[src/rtl/dr_pkg.sv]
// Shared types and constants for the clocked dual-rail adder.
package dr_pkg;

    typedef enum logic [2:0] {
        IDLE,
        EVAL,
        DONE,
        NULL,
        ERR
    } state_t;

    localparam logic [1:0] DR_SPACER  = 2'b00;
    localparam logic [1:0] DR_ZERO    = 2'b01;
    localparam logic [1:0] DR_ONE     = 2'b10;
    localparam logic [1:0] DR_ILLEGAL = 2'b11;

    // Ceiling log2 with a floor of 1 so a counter always has at least one bit.
    function automatic int unsigned clog2(input int unsigned v);
        int unsigned r;
        r = 1;
        for (int i = 1; i < 32; i++) begin
            if ((64'(1) << (i - 1)) < 64'(v)) begin
                r = 32'(i);
            end
        end
        return r;
    endfunction

endpackage

[src/rtl/dr_cd_pdr.sv]
// Combinational completion detector over a W-bit dual-rail vector.
module dr_cd_pdr
    import dr_pkg::*;
#(
    parameter int unsigned W = 16
) (
    input  logic [W-1:0] x_1,
    input  logic [W-1:0] x_0,
    output logic         all_valid,
    output logic         all_spacer,
    output logic         any_illegal
);

    logic [1:0] rail;

    always_comb begin
        all_valid   = 1'b1;
        all_spacer  = 1'b1;
        any_illegal = 1'b0;
        rail        = DR_SPACER;
        for (int i = 0; i < int'(W); i++) begin
            rail = {x_1[i], x_0[i]};
            if (rail != DR_ZERO && rail != DR_ONE) begin
                all_valid = 1'b0;
            end
            if (rail != DR_SPACER) begin
                all_spacer = 1'b0;
            end
            if (rail == DR_ILLEGAL) begin
                any_illegal = 1'b1;
            end
        end
    end

endmodule

[src/rtl/dr_adder_sync_pdr.sv]
// Clocked dual-rail adder/subtractor with four-phase go/done handshake,
// stable-completion qualification, illegal-codeword and timeout detection.
module dr_adder_sync_pdr
    import dr_pkg::*;
#(
    parameter int unsigned WIDTH      = 8,
    parameter int unsigned STABLE_CYC = 2,
    parameter int unsigned TIMEOUT    = 15,
    parameter int unsigned SUB_EN     = 1
) (
    input  logic             clk,
    input  logic             reset_not,
    input  logic             go,
    input  logic             sub,
    input  logic [WIDTH-1:0] a_1,
    input  logic [WIDTH-1:0] a_0,
    input  logic [WIDTH-1:0] b_1,
    input  logic [WIDTH-1:0] b_0,
    output logic [WIDTH:0]   s_1,
    output logic [WIDTH:0]   s_0,
    output logic             done,
    output logic             err
);

    localparam int unsigned SW        = WIDTH + 1;
    localparam int unsigned SCW       = clog2(STABLE_CYC + 1);
    localparam int unsigned TCW       = clog2(TIMEOUT + 1);
    localparam int unsigned STAB_LAST = (STABLE_CYC == 0) ? 0 : STABLE_CYC - 1;
    localparam int unsigned TMO_LAST  = (TIMEOUT == 0) ? 0 : TIMEOUT - 1;

    state_t           state;
    logic             go_meta;
    logic             go_sync;
    logic             go_sync_d;
    logic             go_rise;
    logic             sub_q;
    logic [SCW-1:0]   stab_cnt;
    logic [TCW-1:0]   tmo_cnt;
    logic             stab_last;
    logic             tmo_hit;
    logic             all_valid;
    logic             all_spacer;
    logic             any_illegal;
    logic [WIDTH-1:0] b_eff;
    logic [WIDTH:0]   sum_c;

    dr_cd_pdr #(
        .W (2 * WIDTH)
    ) u_cd (
        .x_1         ({a_1, b_1}),
        .x_0         ({a_0, b_0}),
        .all_valid   (all_valid),
        .all_spacer  (all_spacer),
        .any_illegal (any_illegal)
    );

    // Two-flop synchroniser plus a delayed copy for edge detection.
    always_ff @(posedge clk) begin
        if (!reset_not) begin
            go_meta   <= 1'b0;
            go_sync   <= 1'b0;
            go_sync_d <= 1'b0;
        end else begin
            go_meta   <= go;
            go_sync   <= go_meta;
            go_sync_d <= go_sync;
        end
    end

    assign go_rise   = go_sync & ~go_sync_d;
    assign stab_last = (stab_cnt == SCW'(STAB_LAST));
    assign tmo_hit   = (TIMEOUT != 0) && (tmo_cnt == TCW'(TMO_LAST));

    // Rails decode to binary via the 1-rail; subtract is a + ~b + 1.
    always_comb begin
        b_eff = sub_q ? ~b_1 : b_1;
        sum_c = SW'(a_1) + SW'(b_eff) + SW'(sub_q);
    end

    always_ff @(posedge clk) begin
        if (!reset_not) begin
            state    <= IDLE;
            s_1      <= '0;
            s_0      <= '0;
            done     <= 1'b0;
            err      <= 1'b0;
            sub_q    <= 1'b0;
            stab_cnt <= '0;
            tmo_cnt  <= '0;
        end else begin
            case (state)
                IDLE: begin
                    if (go_rise) begin
                        state    <= EVAL;
                        sub_q    <= (SUB_EN != 0) ? sub : 1'b0;
                        stab_cnt <= '0;
                        tmo_cnt  <= '0;
                    end
                end
                EVAL: begin
                    tmo_cnt  <= tmo_cnt + TCW'(1);
                    stab_cnt <= all_valid ? stab_cnt + SCW'(1) : '0;
                    // Errors take priority over a completion on the same cycle.
                    if (any_illegal || tmo_hit || !go_sync) begin
                        state <= ERR;
                        s_1   <= '0;
                        s_0   <= '0;
                        done  <= 1'b0;
                        err   <= 1'b1;
                    end else if (all_valid && stab_last) begin
                        state <= DONE;
                        s_1   <= sum_c;
                        s_0   <= ~sum_c;
                        done  <= 1'b1;
                    end
                end
                DONE: begin
                    if (!go_sync) begin
                        state    <= NULL;
                        s_1      <= '0;
                        s_0      <= '0;
                        stab_cnt <= '0;
                        tmo_cnt  <= '0;
                    end
                end
                NULL: begin
                    tmo_cnt  <= tmo_cnt + TCW'(1);
                    stab_cnt <= all_spacer ? stab_cnt + SCW'(1) : '0;
                    if (any_illegal || tmo_hit) begin
                        state <= ERR;
                        s_1   <= '0;
                        s_0   <= '0;
                        done  <= 1'b0;
                        err   <= 1'b1;
                    end else if (all_spacer && stab_last) begin
                        state <= IDLE;
                        done  <= 1'b0;
                    end
                end
                ERR: begin
                    s_1  <= '0;
                    s_0  <= '0;
                    done <= 1'b0;
                    err  <= 1'b1;
                end
                default: begin
                    state <= IDLE;
                end
            endcase
        end
    end

endmodule

[config.mk]
export PLATFORM = ihp-sg13g2
export DESIGN_NAME = dr_adder_sync_pdr
export DESIGN_NICKNAME = d
export VERILOG_FILES = /design/src/rtl/dr_pkg.sv /design/src/rtl/dr_cd_pdr.sv /design/src/rtl/dr_adder_sync_pdr.sv
export SDC_FILE = /design/constraint.sdc
export NUM_CORES = 1
export LEC_CHECK = 0
export BUFFER_PORTS_ARGS = -buffer_cell sg13g2_buf_2
export CORE_UTILIZATION = 50
export CTS_CLUSTER_DIAMETER = 150
export DETAILED_ROUTE_END_ITERATION = 8
export PLACE_DENSITY_LB_ADDON = 0.25
export SYNTH_ARGS = -nofsm -noshare
export SYNTH_HDL_FRONTEND = slang
export SYNTH_SLANG_ARGS = --single-unit
[constraint.sdc]
create_clock -name clk -period 1.8 [get_ports clk]
set_input_delay 0.27 -clock clk [delete_from_list [all_inputs] [get_ports clk]]
set_output_delay 0.27 -clock clk [all_outputs]
set_load 0.02 [all_outputs]
[ihp-sg13g2_excerpts/config.mk]
# Some lines of ihp-sg13g2/config.mk
# A value set with ?= is a default, which the design's own settings replace.
export DONT_USE_CELLS += \
sg13g2_lgcp_1 \
sg13g2_sighold \
sg13g2_slgcp_1 \
sg13g2_dfrbp_2
export IO_PLACER_V ?= Metal2
export IO_PLACER_H ?= Metal3
export CORE_MARGIN ?= 17.5
export PLACE_DENSITY ?= 0.65
export MIN_ROUTING_LAYER    ?= Metal2
export MAX_ROUTING_LAYER    ?= Metal5
[ihp-sg13g2_excerpts/tech.lef]
# Some lines of ihp-sg13g2/lef/sg13g2_tech.lef
LAYER Metal2
  TYPE ROUTING ;
  DIRECTION VERTICAL ;
  PITCH 0.48 ;
  WIDTH 0.20 ;
END Metal2
LAYER Metal3
  TYPE ROUTING ;
  DIRECTION HORIZONTAL ;
  PITCH 0.42 ;
  WIDTH 0.20 ;
END Metal3
LAYER Metal4
  TYPE ROUTING ;
  DIRECTION VERTICAL ;
  PITCH 0.48 ;
  WIDTH 0.20 ;
END Metal4
LAYER Metal5
  TYPE ROUTING ;
  DIRECTION HORIZONTAL ;
  PITCH 0.42 ;
  WIDTH 0.20 ;
END Metal5
# Some lines of ihp-sg13g2/lef/sg13g2_stdcell.lef
SITE CoreSite
  CLASS CORE ;
  SIZE 0.48 BY 3.78 ;
END CoreSite
[ihp-sg13g2_excerpts/setRC.tcl]
# Some lines of ihp-sg13g2/setRC.tcl
# kohm/um and pF/um, for estimates until the routed wires are extracted.
set_layer_rc -layer Metal2 -resistance 2.53519E-03 -capacitance 1.69121E-04
set_layer_rc -layer Metal3 -resistance 1.54329E-03 -capacitance 1.82832E-04
set_layer_rc -layer Metal4 -resistance 6.31424E-04 -capacitance 1.66454E-04
set_layer_rc -layer Metal5 -resistance 6.84051E-04 -capacitance 8.57431E-05
set_wire_rc -signal -resistance 2.07259E-03 -capacitance 1.73072E-04
set_wire_rc -clock -resistance 2.48603E-03 -capacitance 1.44812E-04
[ihp-sg13g2_excerpts/cells.lib]
/* Parts of the Liberty data used for synthesis and timing (excerpt, values as in the source). It
   holds, for a selection of cell families, the type with the most total area after synthesis of the
   first run. Some cells of the worst setup path after layout of the first run are included. Delay
   tables are given for some arcs of that path. The other tables are samples, cut to their first
   index points. Everything else is left out. */
/* ihp-sg13g2/lib/sg13g2_stdcell_typ_1p20V_25C.lib */
library (sg13g2_stdcell_typ_1p20V_25C) {
  delay_model : table_lookup;
  capacitive_load_unit (1,pf);
  leakage_power_unit : "1pW";
  time_unit : "1ns";
  voltage_unit : "1V";
  nom_temperature : 25;
  nom_voltage : 1.2;
  operating_conditions (sg13g2_stdcell_typ_1p20V_25C) {
    process : 1;
    temperature : 25;
    voltage : 1.2;
  }
  lu_table_template (TIMING_DELAY_7x7ds1) {
    variable_1 : input_net_transition;
    variable_2 : total_output_net_capacitance;
  }
  power_lut_template (passive_POWER_7x1ds1) {
    variable_1 : input_transition_time;
  }
  cell (sg13g2_buf_1) {
    area : 7.2576;
    pin (X) {
      direction : "output";
      function : "A";
      timing () {
        related_pin : "A";
        timing_sense : positive_unate;
        timing_type : combinational;
        cell_rise (TIMING_DELAY_7x7ds1) {
          index_1 ("0.0186, 0.0966, 0.174, 0.3294, 0.6408, 1.263, 2.5074");
          index_2 ("0.001, 0.0234, 0.039, 0.0648, 0.108, 0.18, 0.3");
          values ( \
            "0.0497009, 0.115315, 0.158891, 0.230819, 0.350969, 0.551218, 0.884669", \
            "0.0829743, 0.149228, 0.192875, 0.26469, 0.385024, 0.585176, 0.91895", \
            "0.103788, 0.170779, 0.214343, 0.286279, 0.406452, 0.606907, 0.940268", \
            "0.132908, 0.202704, 0.246186, 0.317797, 0.437829, 0.63809, 0.971759", \
            "0.172056, 0.249008, 0.292117, 0.363637, 0.483223, 0.683356, 1.01661", \
            "0.224761, 0.315172, 0.358203, 0.429152, 0.5489, 0.747993, 1.08054", \
            "0.295565, 0.406667, 0.45348, 0.525325, 0.64542, 0.845755, 1.1786" \
          );
        }
      }
    }
    pin (A) {
      direction : "input";
      capacitance : 0.00226339;
      rise_capacitance : 0.00229273;
      fall_capacitance : 0.00223405;
    }
  }
  cell (sg13g2_dfrbpq_1) {
    area : 48.9888;
    cell_leakage_power : 510.516;
    pin (Q) {
      direction : "output";
      function : "IQ";
    }
    pin (CLK) {
      direction : "input";
      capacitance : 0.00276968;
      rise_capacitance : 0.00296935;
      fall_capacitance : 0.00253673;
      internal_power () {
        rise_power (passive_POWER_7x1ds1) {
          index_1 ("0.0186, 0.0966");
          values ( \
            "0.0110468, 0.0106605" \
          );
        }
      }
    }
    pin (D) {
      direction : "input";
      capacitance : 0.00141962;
      rise_capacitance : 0.00140953;
      fall_capacitance : 0.00142972;
    }
    pin (RESET_B) {
      direction : "input";
      capacitance : 0.00508666;
      rise_capacitance : 0.00509659;
      fall_capacitance : 0.00507838;
    }
    ff (IQ,IQN) {
      clear : "RESET_B'";
      clocked_on : "CLK";
      next_state : "D";
    }
  }
  cell (sg13g2_nand4_1) {
    area : 10.8864;
    pin (Y) {
      direction : "output";
      function : "!(A*B*C*D)";
      timing () {
        related_pin : "B";
        timing_sense : negative_unate;
        timing_type : combinational;
        cell_fall (TIMING_DELAY_7x7ds1) {
          index_1 ("0.0186, 0.0966, 0.174, 0.3294, 0.6408, 1.263, 2.5074");
          index_2 ("0.001, 0.0234, 0.039, 0.0648, 0.108, 0.18, 0.3");
          values ( \
            "0.0712232, 0.249198, 0.371532, 0.573904, 0.912287, 1.4768, 2.41725", \
            "0.0971045, 0.281225, 0.404159, 0.607289, 0.945852, 1.51009, 2.45048", \
            "0.115536, 0.311595, 0.435433, 0.638403, 0.97753, 1.54208, 2.48256", \
            "0.142168, 0.366828, 0.495835, 0.701153, 1.0408, 1.60588, 2.54714", \
            "0.179651, 0.458491, 0.602686, 0.821321, 1.16821, 1.73442, 2.67545", \
            "0.235331, 0.597597, 0.774187, 1.02576, 1.4034, 1.98936, 2.93715", \
            "0.322433, 0.80121, 1.02814, 1.34115, 1.78887, 2.44142, 3.4374" \
          );
        }
      }
    }
    pin (A) {
      direction : "input";
      capacitance : 0.00287103;
      rise_capacitance : 0.00290247;
      fall_capacitance : 0.00283958;
    }
    pin (B) {
      direction : "input";
      capacitance : 0.00301034;
      rise_capacitance : 0.00310698;
      fall_capacitance : 0.00291369;
    }
    pin (C) {
      direction : "input";
      capacitance : 0.00302907;
      rise_capacitance : 0.00313842;
      fall_capacitance : 0.00291972;
    }
    pin (D) {
      direction : "input";
      capacitance : 0.00299934;
      rise_capacitance : 0.00312127;
      fall_capacitance : 0.00287742;
    }
  }
  cell (sg13g2_nor2_1) {
    area : 7.2576;
    cell_leakage_power : 82.9235;
    pin (Y) {
      direction : "output";
      function : "!(A+B)";
    }
    pin (A) {
      direction : "input";
      capacitance : 0.00304068;
      rise_capacitance : 0.00301218;
      fall_capacitance : 0.00306918;
    }
    pin (B) {
      direction : "input";
      capacitance : 0.00291906;
      rise_capacitance : 0.00299277;
      fall_capacitance : 0.00284534;
    }
  }
  cell (sg13g2_nor4_2) {
    area : 21.7728;
    pin (Y) {
      direction : "output";
      function : "!(A+B+C+D)";
      timing () {
        related_pin : "B";
        timing_sense : negative_unate;
        timing_type : combinational;
        cell_rise (TIMING_DELAY_7x7ds1) {
          index_1 ("0.0186, 0.0966, 0.174, 0.3294, 0.6408, 1.263, 2.5074");
          index_2 ("0.001, 0.0468, 0.078, 0.1296, 0.216, 0.36, 0.6");
          values ( \
            "0.106402, 0.381209, 0.565723, 0.870422, 1.38039, 2.23012, 3.64633", \
            "0.131772, 0.407908, 0.592791, 0.898184, 1.40872, 2.25888, 3.6756", \
            "0.148284, 0.429142, 0.614416, 0.91995, 1.43094, 2.28123, 3.69725", \
            "0.171035, 0.469407, 0.655678, 0.961455, 1.47611, 2.32276, 3.73989", \
            "0.198486, 0.541047, 0.735455, 1.04524, 1.55715, 2.40812, 3.82583", \
            "0.229612, 0.652975, 0.869757, 1.19948, 1.724, 2.5772, 3.99471", \
            "0.283305, 0.82364, 1.08197, 1.45514, 2.02385, 2.90841, 4.33699" \
          );
        }
      }
    }
    pin (A) {
      direction : "input";
      capacitance : 0.00575888;
      rise_capacitance : 0.00569235;
      fall_capacitance : 0.0058254;
    }
    pin (B) {
      direction : "input";
      capacitance : 0.00571716;
      rise_capacitance : 0.00569981;
      fall_capacitance : 0.0057345;
    }
    pin (C) {
      direction : "input";
      capacitance : 0.00567206;
      rise_capacitance : 0.00570015;
      fall_capacitance : 0.00564397;
    }
    pin (D) {
      direction : "input";
      capacitance : 0.00553397;
      rise_capacitance : 0.00571868;
      fall_capacitance : 0.00534926;
    }
  }
  cell (sg13g2_xnor2_1) {
    area : 14.5152;
    cell_leakage_power : 194.767;
    pin (Y) {
      direction : "output";
      function : "!(A^B)";
    }
    pin (A) {
      direction : "input";
      capacitance : 0.00562179;
      rise_capacitance : 0.00565498;
      fall_capacitance : 0.0055886;
    }
    pin (B) {
      direction : "input";
      capacitance : 0.00508831;
      rise_capacitance : 0.00510961;
      fall_capacitance : 0.00506701;
    }
  }
}
# Word-level counts from Yosys, hierarchy flattened
# Index checks and enable logic that the tools add are counted.
# op_classes
n_eq_ne	60
order_cmp	0
n_div	0
n_mux	80
bitwise_logic	5
mul	0
n_reduce_logical	50
addsub	4
shift	0
# op_table
op	count
$pmux W9 S4	2
$mux W1	54
$mux W9	6
$ne A2 B2 Y1 const B	20
$eq A2 B2 Y1 const B	16
$ne A2 B1 Y1 const B	16
$reduce_bool A2 Y1	16
$logic_and A1 B1 Y1	18
$mux W3	6
$pmux W3 S5	1
$pmux W4 S3	1
$reduce_and A3 Y1	4
$add A8 B8 Y9	1
$add A9 B1 Y9	1
$not A9 Y9	1
$mux W2	4
$mux W4	2
$mux W8	1
$not A8 Y8	1
$pmux W2 S4	1
$reduce_bool A4 Y1	2
$eq A3 B2 Y1 const B	2
$ne A3 B3 Y1 const B	2
$pmux W1 S3	2
16 further kinds	19
# word_totals
mem_count	0
latchBits	0
ramBits	0
output_inout_bits	20
inputBits	36
word_cells	210
mem_bits_ro	0
ff_bits	33

# Logic depth before layout (Yosys ltp)
# Gate-level depths: netlist of the first run.
# depth
depth_word	22
ltp_mapped	11
depth_no_buf	9

# Modules after synthesis
# A second synthesis of the first run with hierarchy kept.
# hier_totals
hier_cells	347
area_unflattened_um2	4673.1
# by_module_without_submodules
module	cells_each	area_per_inst_um2	seq_area_each_um2	n_inst
dr_adder_sync_pdr	306	4285.2	1616.6	1
dr_cd_pdr	41	388.0	0.0	1

# Worst setup path before layout of the first run
# No wires, ideal clock.
# synth_path
kind	input to register
startpoint	input a_1[1]
endpoint	register s_0[6]
setup_ps	125
arrival_time_ps	1587
slack_ps	88
path_stages	11
path_buffers	2
t_required_ps	1675
path_cell_list	buf_16 a21o_2 a21oi_2 nor4_2 or3_1 buf_8 a22oi_1 or4_1 a221oi_1 nand3b_1 nand3_1
# synth_via
elab_chain_len	12
word_cells_on_any_way	30
cone_classes	add/sub (2); eq/ne (5); mux (17); bitwise (1); reduce/logical (5)
# synth_rtl
element	line	text
from (decl)	dr_adder_sync_pdr.sv:15	input logic [WIDTH-1:0] a_1,
branches (longest 12 deep; another with $add A8 B8 Y9)	-	
to (signal assigned)	dr_adder_sync_pdr.sv:113	s_0 <= ~sum_c;
to (decl)	dr_adder_sync_pdr.sv:20	output logic [WIDTH:0] s_0,
# Parallel ways; which one is timed is not known. The select of a mux whose other input is x is not followed.
# A chain may end at the register's enable or synchronous reset.

# Worst setup path after layout of the first run
# layout_path
startpoint	input b_1[1]
endpoint	register s_0[0]
# layout_via
elab_chain_len	20
word_cells_on_any_way	42
cone_classes	eq/ne (5); mux (32); reduce/logical (5)
# layout_rtl
element	line	text
from (decl)	dr_adder_sync_pdr.sv:17	input logic [WIDTH-1:0] b_1,
$eq A2 B2 Y1 (tied with other cells)	dr_cd_pdr.sv:29	if (rail == DR_ILLEGAL) begin
$mux W1 or $logic_and A1 B1 Y1 (tied branches)	dr_cd_pdr.sv:29, dr_cd_pdr.sv:23	
$mux W1, on equally long branches (14 in series)	dr_cd_pdr.sv:29, dr_cd_pdr.sv:23	
$logic_or A1 B1 Y1 or $mux W1 (tied branches)	dr_adder_sync_pdr.sv:104, dr_adder_sync_pdr.sv:129, dr_cd_pdr.sv:23	
$logic_or A1 B1 Y1 or $logic_and A1 B1 Y1 (tied branches)	dr_adder_sync_pdr.sv:104, dr_adder_sync_pdr.sv:110	
$ne A3 B3 Y1 (no source line) or $mux W9 (tied branches)	-	
$reduce_and A4 Y1 (no source line) or $pmux W9 S4 (tied branches)	-	
# Parallel ways exist; a longest one is shown, timed or not.

# The excerpt's cells in the synthesized netlist of the first run
# synth_cells_by_type
lib_cell	count	total_area_um2
dfrbpq_1	33	1616.6
nor2_1	38	275.8
xnor2_1	18	261.3
nand4_1	9	98.0
buf_1	9	65.3
nor4_2	2	43.5
other types (29)	234	2403.2
total	343	4763.7

# Worst setup path after layout of the first run, arc by arc
# Extracted parasitics: loads include the wires, and delays are computed at the effective capacitance, not at the whole load.
# layout_launch
kind	input to register
input_arrival_ns	0.2700
# layout_path_arcs
lib_cell	pins	edges	wire_delay_in_ns	in_slew_ns	load_pF	cell_delay_ns
buf_2	A -> X	fall -> fall	0.0000	0.0001	0.0298	0.0908
buf_1	A -> X	fall -> fall	0.0001	0.0569	0.0150	0.1036
a22oi_1	A1 -> Y	fall -> rise	0.0004	0.0555	0.0039	0.0844
nand4_1	B -> Y	rise -> fall	0.0000	0.0741	0.0050	0.1224
or2_1	A -> X	fall -> fall	0.0000	0.0972	0.0098	0.1481
or4_1	A -> X	fall -> fall	0.0000	0.0474	0.0105	0.2329
nor4_2	B -> Y	fall -> rise	0.0001	0.0646	0.0129	0.1928
buf_1	A -> X	rise -> rise	0.0001	0.1740	0.0178	0.1538
buf_1	A -> X	rise -> rise	0.0002	0.0822	0.0363	0.1787
a22oi_1	B1 -> Y	rise -> fall	0.0004	0.1532	0.0039	0.0916
nor2b_1	A -> Y	fall -> rise	0.0000	0.0644	0.0044	0.0699
# layout_capture
arrival_time_ns	1.7405
t_required_ns	1.9013
slack_ns	0.1608

==> qor.txt, run 1 <==
status - finished, final reports clean
Hold Crit Depth - 2
Residual DRC - 0
Setup WS post-layout - 0.161 ns
Pre-antenna DRT Iters - 4
top cell type's share of synthesized area - 33.9%
Initial Utilization - 52.0%
Area growth syn-to-layout - 21.1%
vias in the first global route - 2,664
Max Cap Viol - 0
die area - 0.0176 sq mm
Worst-Margin Slew - 0.311 ns
reg2reg end - s_1[6]
VDD IR-drop max - 3.55 mV
# setup viols final - 0
Cell Area, Synth - 0.00476 sq mm
Die Y - 133 um
WS Path Type - in2reg
Mapped Avg Cell Area - 13.9 sq um
skew final - 0.00443 ns
Total GRT Usage - 8.36%
I/O Pins - 56
Clock Latency Late Sink - 0.23 ns
maximum achievable frequency - 610 MHz
post-synthesis sequential area ratio - 33.9%
die width - 133 um
initial antenna violation count - 0
crit end category - flip-flop
max_slew headroom - 87.6%
Worst-path clk slew - 0.04 ns
CTS buffer count - 9
Final HPWL DP - 8570 um
WHS - 0.196 ns
crit share post-route - 91.1%
Routed Antenna Nets - 0
max-fanout violation count - 0
vias post-DR - 2,664
final net count - 508
FP Rows - 25
startpoint types - primary input
Worst EP required - 1.90 ns
RSZ-0062 raised after global routing - no
unique cell type count in the Yosys netlist - 35
Root Driver - buf_4
global-route wire length before repair - 16,400 um
fillcell total - 515
Setup Slack @ Placement - -0.142 ns
Hold EP - go_meta
yosys warns - 1
Final Max Slew Viols - 0
R2R depth - 11
final WL - 10,200 um
final hold vios - 0
FF-to-FF Start - sub_q
core box area - 0.00916 sq mm
Avg Vias per Cell - 5.58
Worst Hold Class - in2reg
largest net degree at the start of global routing - 9
iteration-0 DRC count of the detailed router - 153
worst hold start - go
TritonCTS clock tree - built
# clock sinks - 33
FF/Latch Area - 0.00162 sq mm
ranking of synthesized cells by area - dfrbpq_1 34%, nor2_1 5.8%, xnor2_1 5.5%
Power Density - 292 mW/mm^2
Tmin final - 1.64 ns
Final Power - 1.68 mW
Port Buf Inserts - 55
Leak Pwr - 234 nW
antenna fix cells - 0
Critical Path AT - 1.74 ns
crit-path max FO - 8
setup tns final - 0 ns
H-tree Lvls - 3
Synth Instances - 343
#FFs+latches synth - 33
Avg WL per Cell - 21.3 um
Remaining Overflow, GRT - 0
worst reg2reg setup slack - 0.16 ns
post-synth top area cell - dfrbpq_1
area of the multi-input gates - 0.00276 sq mm
layout cell share with drive strength beyond 1 - 16.4%
clock buffer depth - 2
# Taps - 0
RePlAce Congestion - 0.519
sequential cells by signal (all words and copies together) (netlist names), 2 cells and up:
signal    flops
s_0           9
s_1           9
tmo_cnt       4
state         3
stab_cnt      2
critical path, cell delays in order:
cell and delay (ns):
buf_2 0.09, buf_1 0.10, a22oi_1 0.08, nand4_1 0.12
or2_1 0.15, or4_1 0.23, nor4_2 0.19, buf_1 0.15
buf_1 0.18, a22oi_1 0.09, nor2b_1 0.07
cell families (layout without fill, tap and decap cells):
kind of cell	Yosys count	after routing	share of synthesized area, %
DFF	33	33	33.9
xor gates and xnor gates	28	28	8.53
and+or+nand+nor	175	175	33.4
other	1	33	0.152
buffers and inverters	34	136	8.38
AOI/OAI and AO/OA	72	72	15.6
synth_stat cells (all sizes together):
cell and instances:
buf 21, a21o 4, inv 13, a22oi 24
nor4 18, and4 2, and3 1, xnor2 18
nand2b 9, nand4 9, xor2 10, and2 15
nor2 38, dfrbpq 33, nor3 4, or4 2
nand3b 5, nand2 30, tiehi 1, nand3 9
o21ai 25, or2 11, a21oi 15, nor2b 19
or3 3, a221oi 4
where the power goes:
part	switching (mW)	internal, mW
Combinational	0.165	0.133
Sequential	0.00435	1.00
Clock	0.186	0.194
layer usage:
| metal | wire, um | GRT usage [%] |
|---|---|---|
| Metal5 | 0 | 0 |
| Metal4 | 455 | 0.321 |
| Metal3 | 4330 | 12.1 |
| Metal2 | 5400 | 22.3 |
per-stage QoR:
stage,std cells,instance area [sq um],utilization (%)
floorplan,375,5000,-
global placement,459,5560,60.7
finish,477,5770,63.0
detailed placement,459,5560,60.7
CTS,475,5730,62.6
global route,477,5770,63.0
worst max path at each step:
stage	slack, ns	end	from
after floorplan	0.09	s_0[6]	a_1[1]
after global placement	-0.04	s_0[2]	a_1[1]
after detailed placement	-0.14	s_1[4]	b_1[1]
after CTS	0.09	s_1[4]	b_1[1]
after global routing	0.001	s_1[7]	sub_q
final	0.16	s_0[0]	b_1[1]
cell usage in the layout, fill, tap and decap left out, drive strengths merged, types with 10 or more instances in the layout:
cell type and instances:
xnor2 18, nand2 30, o21ai 25, a22oi 24, and2 15, xor2 10
nor2b 19, dfrbpq 33, buf 116, nor2 38, a21oi 15, inv 20
tiehi 33, nor4 18, or2 11
layout make-up:
cell class | count | area share (%)
clock buffers | 9 | 2.26
clock inverters | 7 | 0.661
inverters | 13 | 1.23
multi-input cells | 275 | 47.8
flip-flops and latches | 33 | 28.1
tie cells | 33 | 4.15
repair buffers | 107 | 15.8
repair_timing:
action	in CTS	in global routing
hold buffers	0	0
resized for setup	0	3
setup buffers	0	2
endpoints found under the hold margin	0	0
endpoints found under the setup margin	0	8
(Power assumes the default switching activity.)
==> inputs of run 2 (changes only) <==
- ABC_AREA: not set -> 1
- SLEW_MARGIN: not set -> 10
==> qor.txt, run 2 <==
status - finished, final reports clean
crit end category - flip-flop
most common cell after layout, fill and taps aside - buf_2
Avg WL per Cell - 19.2 um
# setup viols final - 0
Post-CTS Resized - 0
Clock power frac - 18.2%
final net count - 428
Net Sw Frac - 27.1%
Worst-Margin Slew - 0.260 ns
TritonCTS clock tree - built
die width - 124 um
Clock Latency Late Sink - 0.22 ns
post-route insts no fill - 397
Commonest cells post-synth - 55 x nand2_1, 33 x dfrbpq_1, 31 x inv_1, 20 x a21oi_1, 16 x o21ai_1
Mapped Avg Cell Area - 13.7 sq um
worst reg2reg setup slack - 0.23 ns
Final HPWL DP - 6350 um
sequential power share - 54.4%
core box area - 0.00772 sq mm
Area growth syn-to-layout - 21.9%
Comb power frac - 27.4%
most used cell, CP - nand2_1
most frequent cells in the layout - 57 x buf_2, 55 x nand2_1, 38 x inv_1, 33 x dfrbpq_1, 33 x tiehi
clock buffer depth - 2
unique cell type count in the Yosys netlist - 31
Top Family by Delay on Critical Path - simple AND/OR/NAND/NOR gates
Design Area, Final - 0.00487 sq mm
Avg Vias per Cell - 5.16
post-synthesis sequential area ratio - 40.5%
most frequent cell after synthesis - nand2_1
startpoint types - flip-flop
# clock sinks - 33
Final Max Slew Viols - 0
fillcell total - 448
post-synth top area cell - dfrbpq_1
crit-path max FO - 5
antenna fix cells - 0
Largest regs - s_0 x9, s_1 x9, tmo_cnt x4
final hold vios - 0
initial antenna violation count - 0
hold_buf cts - 0
vias post-DR - 2,048
Routed Antenna Nets - 0
Cell Area, Synth - 0.00400 sq mm
iteration-0 DRC count of the detailed router - 95
crit share post-route - 87.1%
Leak Pwr - 194 nW
Worst-path clk slew - 0.04 ns
#FFs+latches synth - 33
global-route wire length before repair - 12,100 um
RePlAce Congestion - 0.572
Root Driver - buf_4
Main synth FF type - dfrbpq_1
RSZ-0062 raised after global routing - no
final WL - 7630 um
max-fanout violation count - 0
slowest CP cell - dfrbpq_1
Pre-antenna DRT Iters - 4
Remaining Overflow, GRT - 0
Worst EP required - 1.89 ns
max_slew headroom - 89.6%
setup bufs post-CTS - 0
setup tns final - 0 ns
Critical Path AT - 1.66 ns
Initial Utilization - 51.8%
dpl cells - 381
placed cell area - 0.00470 sq mm
Residual DRC - 0
Die Y - 124 um
yosys warns - 1
I/O Pins - 56
Tmin final - 1.57 ns
skew final - 0.00362 ns
CTS buffer count - 9
Total GRT Usage - 6.99%
vias in the first global route - 2,119
top cell type's share of synthesized area - 40.5%
largest net degree at the start of global routing - 9
Buf/Inv on CP - 0
Port Buf Inserts - 55
layout cell share with drive strength beyond 1 - 25.9%
ranking of synthesized cells by area - dfrbpq_1 40%, nand2_1 10%, a21oi_1 4.5%
Power Density - 421 mW/mm^2
Critical Path Max Stage Delay - 0.25 ns
Final Power - 2.05 mW
H-tree Lvls - 3
VDD IR-drop max - 5.53 mV
CP cell instances - nor2_1, a21oi_1, a21oi_1, o21ai_1, nand2_1, nand2_2, nand2_1, nand2_2, nand2_1, nand2_1, nand2_1, nand3_1, nand3_1, a21oi_1
# Taps - 0
Psw - 556 uW
WS Path Type - reg2reg
Synth Instances - 291
Max Cap Viol - 0
Worst Hold Class - in2reg
Internal - 1.49 mW
FP Rows - 23
maximum achievable frequency - 638 MHz
die area - 0.0155 sq mm
==> run 2: cell count changes in the layout (fill, tap and decap cells not counted), moves of 18 or more <==
cell	before	now
buf_1	48	7
nor2_1	38	12
nand2_1	30	55
nor2b_1	19	1
a22oi_1	24	0
inv_1	20	38
==> run 2: metal layers <==
| metal | vias to the layer above | wire, um | track usage (%) |
|---|---|---|---|
| Metal1 | 1139 | - | - |
| Metal5 | - | 24 | 0 |
| Metal2 | 870 | 3810 | 16.6 |
| Metal4 | 4 | 159 | 0 |
| Metal3 | 35 | 3640 | 11.9 |
==> run 2: path summary, 6_finish.rpt <==
path              depth (start not counted)  startpoint       to
setup reg to reg                         14       sub_q   s_1[8]
hold reg to reg                           2     go_meta  go_sync
setup / recovery                         14       sub_q   s_1[8]
hold / removal                            3          go  go_meta
==> run 2: worst register-to-register path: cells and delay by family (launching register included) <==
kind	cells	stage delay, ns
flops	1	0.25
compound gates	4	0.50
simple gates	10	0.71
==> run 2: per-stage QoR <==
step                hold slack (ns)  setup WS, ns  utilization [%]
global placement              0.242        0.0907             60.9
detailed placement            0.247        0.0591             60.9
CTS                           0.181         0.208             63.1
global route                  0.174        0.0516             63.1
floorplan                     0.239         0.299                -
finish                        0.192         0.232             63.1
==> run 2: logic make-up after synthesis <==
group / after synthesis / share of synthesized area [%]
flops: 33 / 40.5
xor+xnor: 19 / 6.90
other cells: 1 / 0.182
simple gates: 143 / 31.4
buf+inv: 47 / 8.49
compound gates: 48 / 12.5
==> run 2: final cells by class <==
class / instances / area (sq um) / share of cell area (%)
clock buffer: 9 / 131 / 2.68
clock inverter: 7 / 38.1 / 0.782
inverter: 41 / 245 / 5.03
multi-input combinational: 210 / 2030 / 41.7
sequential: 33 / 1620 / 33.2
tie: 33 / 240 / 4.92
timing repair buffer: 64 / 568 / 11.7
==> run 2: power by group through the flow <==
stage          Combinational [mW]  Sequential (mW)  Clock [mW]
2_1_floorplan               0.459             1.12           0
3_3_place_gp                0.544             1.13           0
3_5_place_dp                0.555             1.13           0
4_1_cts                     0.557             1.12       0.385
5_1_grt                     0.627             1.12       0.415
6_report                    0.561             1.11       0.374
